### config.mk
export PLATFORM = ihp-sg13g2
export DESIGN_NAME = grid_selection_ctrl
export DESIGN_NICKNAME = d
export VERILOG_FILES = /design/src/rtl/grid_selection_ctrl.sv
export SDC_FILE = /design/constraint.sdc
export NUM_CORES = 1
export LEC_CHECK = 0
export BUFFER_PORTS_ARGS = -buffer_cell sg13g2_buf_2
export CORE_UTILIZATION = 45
export DETAILED_ROUTE_END_ITERATION = 16
export GPL_TIMING_DRIVEN = 0
export HOLD_SLACK_MARGIN = 0.05
export PLACE_DENSITY = 0.73
export SLEW_MARGIN = 20
export SYNTH_ARGS = -nofsm -noshare
export SYNTH_HDL_FRONTEND = slang
export SYNTH_SLANG_ARGS = --single-unit
export TNS_END_PERCENT = 30
### constraint.sdc
create_clock -name clk -period 4.2 [get_ports clk]
set_input_delay 0.42 -clock clk [delete_from_list [all_inputs] [get_ports clk]]
set_output_delay 0.42 -clock clk [all_outputs]
set_load 0.02 [all_outputs]
### src/rtl/grid_selection_ctrl.sv
// grid_selection_ctrl
//   Sequences the 3x3 OLED selection grid. One-cycle button pulses move a
//   cursor and toggle marks; the result is rendered as 2 bits per cell
//   (2'b11 = box drawn, 2'b00 = blank) together with the box colour.
//   Build option: define WRAP_EN to make edge moves wrap within the
//   row/column; left undefined, edge moves saturate.
//
// Ports
//   clk         system clock
//   rst         synchronous, active-high reset
//   start       pulse, IDLE -> EDIT
//   btn_up      pulse, cursor row-1
//   btn_down    pulse, cursor row+1
//   btn_left    pulse, cursor col-1
//   btn_right   pulse, cursor col+1
//   btn_center  pulse, toggle mark at cursor
//   confirm     pulse, EDIT -> LOCKED (needs at least one mark)
//   clear       pulse, any state -> IDLE with marks cleared
//   grid_data   cell i (i = row*3+col, row 0 top) at [2i+1:2i]
//   color_hex   RGB565 colour for drawn boxes
//   sel_count   number of marked cells
//   locked      high while LOCKED
//
// State table
//   state     | meaning
//   ST_IDLE   | grid blank, waiting for start
//   ST_EDIT   | cursor blinks, buttons move cursor and toggle marks
//   ST_LOCKED | marks frozen and shown in lock colour, no cursor

module grid_selection_ctrl #(
   parameter int unsigned BLINK_CYCLES = 6_250_000,
   parameter int unsigned MAX_SEL      = 3,
   parameter logic [15:0] EDIT_COLOR   = 16'h07E0,
   parameter logic [15:0] LOCK_COLOR   = 16'hF800
) (
   input  logic        clk,
   input  logic        rst,
   input  logic        start,
   input  logic        btn_up,
   input  logic        btn_down,
   input  logic        btn_left,
   input  logic        btn_right,
   input  logic        btn_center,
   input  logic        confirm,
   input  logic        clear,
   output logic [17:0] grid_data,
   output logic [15:0] color_hex,
   output logic [3:0]  sel_count,
   output logic        locked
);

`ifdef WRAP_EN
   localparam logic WRAP = 1'b1;
`else
   localparam logic WRAP = 1'b0;
`endif

   localparam int unsigned  CW         = (BLINK_CYCLES > 2) ? $clog2(BLINK_CYCLES) : 1;
   localparam logic [CW-1:0] BLINK_LAST = CW'(BLINK_CYCLES - 1);
   localparam logic [3:0]   MAX_SEL_C  = 4'(MAX_SEL);
   localparam logic [3:0]   CENTRE     = 4'd4;

   typedef enum logic [1:0] {
      ST_IDLE   = 2'd0,
      ST_EDIT   = 2'd1,
      ST_LOCKED = 2'd2
   } state_t;

   state_t        state, nxt_state;
   logic [3:0]    cursor, nxt_cursor;
   logic [8:0]    marks, nxt_marks;
   logic [3:0]    sel_cnt, nxt_sel_cnt;
   logic [CW-1:0] blink_cnt, nxt_blink_cnt;
   logic          blink_on, nxt_blink_on;
   logic          restart;
   logic          at_top, at_bottom, at_left, at_right;
   logic [17:0]   nxt_grid;
   logic [15:0]   nxt_color;

   assign at_top    = (cursor < 4'd3);
   assign at_bottom = (cursor >= 4'd6);
   assign at_left   = (cursor == 4'd0) || (cursor == 4'd3) || (cursor == 4'd6);
   assign at_right  = (cursor == 4'd2) || (cursor == 4'd5) || (cursor == 4'd8);

   always_comb begin
      nxt_state     = state;
      nxt_cursor    = cursor;
      nxt_marks     = marks;
      nxt_sel_cnt   = sel_cnt;
      nxt_blink_cnt = blink_cnt;
      nxt_blink_on  = blink_on;
      restart       = 1'b0;

      if (clear) begin
         nxt_state     = ST_IDLE;
         nxt_cursor    = CENTRE;
         nxt_marks     = '0;
         nxt_sel_cnt   = '0;
         nxt_blink_cnt = '0;
         nxt_blink_on  = 1'b1;
      end else begin
         case (state)
            ST_IDLE: begin
               if (start) begin
                  nxt_state     = ST_EDIT;
                  nxt_cursor    = CENTRE;
                  nxt_blink_cnt = '0;
                  nxt_blink_on  = 1'b1;
               end
            end
            ST_EDIT: begin
               // An ignored confirm (nothing marked) is not an action, so a
               // lower-priority button in the same cycle still applies.
               if (confirm && (sel_cnt != 4'd0)) begin
                  nxt_state = ST_LOCKED;
               end else if (btn_center) begin
                  restart = 1'b1;
                  if (marks[cursor]) begin
                     nxt_marks[cursor] = 1'b0;
                     nxt_sel_cnt       = sel_cnt - 4'd1;
                  end else if (sel_cnt < MAX_SEL_C) begin
                     nxt_marks[cursor] = 1'b1;
                     nxt_sel_cnt       = sel_cnt + 4'd1;
                  end
               end else if (btn_up) begin
                  restart = 1'b1;
                  if (!at_top)   nxt_cursor = cursor - 4'd3;
                  else if (WRAP) nxt_cursor = cursor + 4'd6;
               end else if (btn_down) begin
                  restart = 1'b1;
                  if (!at_bottom) nxt_cursor = cursor + 4'd3;
                  else if (WRAP)  nxt_cursor = cursor - 4'd6;
               end else if (btn_left) begin
                  restart = 1'b1;
                  if (!at_left)  nxt_cursor = cursor - 4'd1;
                  else if (WRAP) nxt_cursor = cursor + 4'd2;
               end else if (btn_right) begin
                  restart = 1'b1;
                  if (!at_right) nxt_cursor = cursor + 4'd1;
                  else if (WRAP) nxt_cursor = cursor - 4'd2;
               end

               // Any action restarts the blink so the cursor is visible at once.
               if (restart) begin
                  nxt_blink_cnt = '0;
                  nxt_blink_on  = 1'b1;
               end else if (blink_cnt == BLINK_LAST) begin
                  nxt_blink_cnt = '0;
                  nxt_blink_on  = ~blink_on;
               end else begin
                  nxt_blink_cnt = blink_cnt + 1'b1;
               end
            end
            ST_LOCKED: begin
            end
            default: begin
               nxt_state = ST_IDLE;
            end
         endcase
      end
   end

   // Outputs are rendered from the next-state values so they register
   // together with the state, one cycle after the causing input.
   always_comb begin
      nxt_grid = '0;
      for (int i = 0; i < 9; i++) begin
         nxt_grid[2*i +: 2] = {2{nxt_marks[i] |
                                 ((nxt_state == ST_EDIT) && (nxt_cursor == 4'(i)) && nxt_blink_on)}};
      end
      case (nxt_state)
         ST_EDIT:   nxt_color = EDIT_COLOR;
         ST_LOCKED: nxt_color = LOCK_COLOR;
         default:   nxt_color = 16'h0000;
      endcase
   end

   always_ff @(posedge clk) begin
      if (rst) begin
         state     <= ST_IDLE;
         cursor    <= CENTRE;
         marks     <= '0;
         sel_cnt   <= '0;
         blink_cnt <= '0;
         blink_on  <= 1'b1;
         grid_data <= '0;
         color_hex <= '0;
         sel_count <= '0;
         locked    <= 1'b0;
      end else begin
         state     <= nxt_state;
         cursor    <= nxt_cursor;
         marks     <= nxt_marks;
         sel_cnt   <= nxt_sel_cnt;
         blink_cnt <= nxt_blink_cnt;
         blink_on  <= nxt_blink_on;
         grid_data <= nxt_grid;
         color_hex <= nxt_color;
         sel_count <= nxt_sel_cnt;
         locked    <= (nxt_state == ST_LOCKED);
      end
   end

endmodule

[Yosys cells after proc, flatten, opt, wreduce, memory -nomap -nowiden]
Index checks and enable logic that the tools add are counted.
Storage, ports and cells
  register bits after elaboration: 77
  input port bits: 10
  word-level logic and storage cells: 134
Cells by class
  add/subtract/negate cells: 7
  order comparisons: 5
  eq/ne operators: 19
  multiplexer cells: 47
  bitwise gates (word level): 14
  reductions and logical operators: 33
Operators with widths (number)
  23-bit two-way mux: 3
  4-bit two-way mux: 14
  9-bit two-way mux: 6
  23-bit case mux with 2 select lines: 1
  16-bit case mux with 2 select lines: 1
  4-bit by 3-bit == test with 1-bit output (second input constant): 6
  23-bit by 1-bit adder with 23-bit output (second input constant): 1
  23-bit == test (second input constant): 1
  1-bit logical AND: 20
  4-bit by 2-bit == test with 1-bit output (second input constant): 4
  1-bit two-way mux: 14
  9-bit AND: 1
  9-bit inverter: 1
  1-bit bitwise OR: 9
  9-bit bitwise OR: 1
  4-bit by 1-bit adder with 4-bit output (second input constant): 2
  4-bit == test (second input constant): 2
  4-bit logical NOT: 2
  4-bit by 2-bit less-than comparator with 1-bit output (second input constant): 2
  4-bit case mux with 2 select lines: 1
  4-bit by 1-bit subtractor with 4-bit output (second input constant): 2
  2-bit two-way mux: 3
  2-bit case mux with 3 select lines: 1
  4-bit by 5-bit less-than comparator with 1-bit output (second input constant): 1
  other kinds (19): 26

[Logic depth before layout (Yosys ltp)]
  depth in word-level cells: 16
  mapped depth: 9
  gate-level depth less buffers: 7

[Worst setup path after synthesis]
No wires, ideal clock.
  kind: register to register
  start point: register sel_cnt[0]
  end point: register grid_data[3]
  setup time: 0.117 ns
  arrival: 1.355 ns
  required time: 4.083 ns
  path slack: 2.728 ns
  stages on the path, launching flop included: 8
  cells stage by stage: dfrbpq_1 -> or4_1 -> a21o_1 -> nor2_2 -> nand4_1 -> a221oi_1 -> and2_1 -> a21o_1
Between the ends
  word-level cells in the longest chain between the ends: 10
  elaborated cells between the ends (all ways): 26
  those cells by class: 1 x order compare; 2 x eq/ne; 18 x mux; 1 x bitwise; 4 x reduce/logical
RTL lines
  start: declaration: RTL line 72  | logic [3:0] sel_cnt, nxt_sel_cnt;
  start signal: assignment: RTL line 194  | sel_cnt <= nxt_sel_cnt;
  branches (longest 9 deep; another with 4-bit by 2-bit less-than comparator with 1-bit output)
  1-bit bitwise OR (*): RTL line 168  | nxt_grid[2*i +: 2] = {2{nxt_marks[i] |
  end signal: assignment: RTL line 197  | grid_data <= nxt_grid;
  end: declaration: RTL line 46  | output logic [17:0] grid_data,
Mark *: on every way between the ends. The select of a mux whose other input is x is not followed.
A chain may end at the register's enable or synchronous reset.

[Final worst setup path]
  start point: register cursor[2]
  end point: register grid_data[7]
Between the ends
  word-level cells in the longest chain between the ends: 16
  elaborated cells between the ends (all ways): 49
  those cells by class: 4 x add/sub; 4 x order compare; 6 x eq/ne; 23 x mux; 4 x bitwise; 8 x reduce/logical
RTL lines
  start: declaration: RTL line 70  | logic [3:0] cursor, nxt_cursor;
  start signal: assignment: RTL line 192  | cursor <= nxt_cursor;
  branches (longest 15 deep; another with 4-bit by 1-bit adder with 4-bit output)
  1-bit bitwise OR (*): RTL line 168
Marks and branches as above.

==> qor.txt <==
crit-path max FO = 8
max-fanout violation count = 0
total power = 930 uW
DRT iter0 DRCs = 285
CP endpoint kind = flop
Avg Cell Area, Syn = 15.0 sq um
Initial Util = 47.0%
vias in the first global route = 2,844
Max Slew Vio Count = 0
Max Cap Viol = 0
layout cell share with drive strength beyond 1 = 11.7%
Startpoint Class = flop
clk slew on worst S/H paths = 0.05 ns
post-CTS sizing = 0
Cell variety after synth = 35
antenna cells = 0
final hold slack = 0.326 ns
hold_sp = blink_cnt[3]
period utilization = 46.2%
outcome = complete, no violations
initial antenna violation count = 0
core footprint = 0.0125 sq mm
Port Buffers = 42
Clock Tree Buf Depth = 2
die extent in y = 149 um
clk_skew = 0.00702 ns
DR vias = 2,828
Worst EP required = 4.29 ns
slew margin rel. = 80.5%
site row count = 29
# fillers = 739
CTS tree = built
DRT antenna net count = 0
Reg2Reg Launch Point = cursor[2]
GR Layer Usage Metal4 = 0.103%
leakage power = 366 nW
most frequent cell after synthesis = nor2_1
slowest CP cell = a221oi_1
CP startpoint = cursor[2]
Residual DRC = 0
Main synth FF type = dfrbpq_1
hpwl dp = 8550 um
routed wire length = 10,600 um
Max rail drop VDD = 0.00129 V
Final Wtd Congestion = 0.458
Worst Tran Pin Value = 0.488 ns
Die Footprint = 0.0222 sq mm
post-CTS setup buffers = 0
Routed WL per cell = 20.6 um
Cell Pwr Density = 135 mW/mm^2
Hold WC Path Type = reg2reg
Final Critical Period = 1.94 ns
IO Pins = 49
area taken by flip-flops and latches = 0.00265 sq mm
Post-Synthesis Cells = 391
area leader, netlist = dfrbpq_1
Crit path buffers/inverters = 4
top cell family by delay on the critical path = compound AO/OA/AOI/OAI gates
arrival time of the worst setup path = 2.03 ns
Syn Std Cell Area = 0.00586 sq mm
Vias/cell = 5.49
first-pass GRT wire length = 17,500 um
global routing usage on Metal3 = 10.1%
clock insertion delay at the later pin of the skew report = 0.24 ns
largest net degree at the start of global routing = 9
Seq cells post-synth = 54
Setup TNS = 0 ns
Peak Freq = 0.516 GHz
chip width = 149 um
Root Buffer = buf_4
Seq/Total Area, Yosys = 45.1%
H-tree depth = 3
Synth top area share = 45.1%
Area Overhead vs Synth = 17.7%
commonest cells in the netlist = nor2_1 (56), dfrbpq_1 (54), o21ai_1 (38)
area of the multi-input gates = 0.00277 sq mm
router iterations before antenna repair = 4
gr busiest metal = Metal2
crit-path max cell delay = 0.44 ns
RSZ-0062 raised after global routing = false
final setup violating endpoints = 0
TAP cells = 0
gr ovfl total = 0
crit-path cells = buf_2, buf_1, buf_2, buf_1, xnor2_1, a21oi_1, nand4_1, a221oi_1, nand2_2, o21ai_1
Post-CTS Hold Buffers = 0
top cells by area, synth = dfrbpq_1 (45%), nor2_1 (6.9%), o21ai_1 (5.9%)
Num Clock Sinks = 54
final core occ = 55.3%
critical path type = reg2reg
CTS Buf Count = 9
Cell Area, Placed = 0.00676 sq mm
GRT Resource Usage Total = 6.86%
Fin. Hold Viols = 0
Layout Nets = 525
Global Route Metal2 Usage = 18.2%
Final Cell Area = 0.00690 sq mm
YS warnings = 1
area by class of cell:
type	count	share of cell area (%)
plain buffers	40	4.86
clock buffers	9	1.89
clock inverters	2	0.158
inverters	18	1.42
multi-input cells	277	40.1
flip-flops and latches	54	38.3
tie cells	59	6.20
repair buffers	56	6.99
path summary, 6_finish.rpt:
| kind | endpoint | slack (ns) | depth (start not counted) |
|---|---|---|---|
| max | grid_data[7] | 2.26 | 10 |
| min | blink_cnt[3] | 0.33 | 2 |
| min reg2reg | blink_cnt[3] | 0.33 | 2 |
| max reg2reg | grid_data[7] | 2.26 | 10 |
routing by layer:
layer   routed length [um]  vias to the layer above
Metal5                  46                        -
Metal4                 534                        4
Metal3                4230                       95
Metal2                5820                     1191
Metal1                   -                     1538
worst min-delay path, stage by stage (launching register included):
cell and delay, ns:
dfrbpq_1 0.19, xnor2_1 0.08, nor2_1 0.03
per-stage QoR:
step | cells | setup slack [ns]
finish | 515 | 2.26
floorplan | 448 | 2.73
CTS | 515 | 2.24
global route | 515 | 2.07
detailed placement | 504 | 2.27
global placement | 490 | 2.42
sequential cells by signal, summed over array words and instances (netlist names):
register / flops
blink_on: 1
locked: 1
sel_cnt: 4
blink_cnt: 23
cursor: 4
state: 1
marks: 9
grid_data: 9
color_hex: 2
placed cells by master, fill, tap and decap left out:
master    netlist  layout
o21ai_1        38      38
nand2_2         1       1
nand4_1         7       7
nor3_1         11      11
nor2b_1         9       9
mux4_1          2       2
mux2_1          2       2
a221oi_1        4       4
nor2_1         56      56
or4_1           1       1
or3_1           3       3
a22oi_1         4       4
and4_1          4       4
nand2_1        19      19
xor2_1         14      14
dfrbpq_1       54      54
nand2b_1       10      10
buf_1          34      48
and3_1          1       1
nand3b_1        4       4
buf_4           1      10
xnor2_1        15      15
tielo           1       5
nor4_1          5       5
a21oi_2         1       1
or2_1           7       7
a21oi_1        17      17
inv_1          18      20
buf_8           2       2
tiehi           1      54
nand3_1        19      19
nor2_2          1       1
a21o_1         12      12
buf_2           3      45
and2_1         10      10
report_power, final:
part | internal, mW | total (mW) | switching, mW
sequential | 0.693 | 0.694 | 0.00131
clock | 0.0804 | 0.185 | 0.105
combinational | 0.0164 | 0.0502 | 0.0337
cell families after synthesis:
| logic type | Yosys count | synth area share [%] |
|---|---|---|
| and+or+nand+nor | 168 | 25.1 |
| AOI/OAI and AO/OA | 76 | 13.1 |
| buffers and inverters | 58 | 7.39 |
| DFF | 54 | 45.1 |
| xor gates and xnor gates | 29 | 7.18 |
| muxes | 4 | 1.92 |
| other | 2 | 0.248 |
Power figures use the tool's default switching activity.
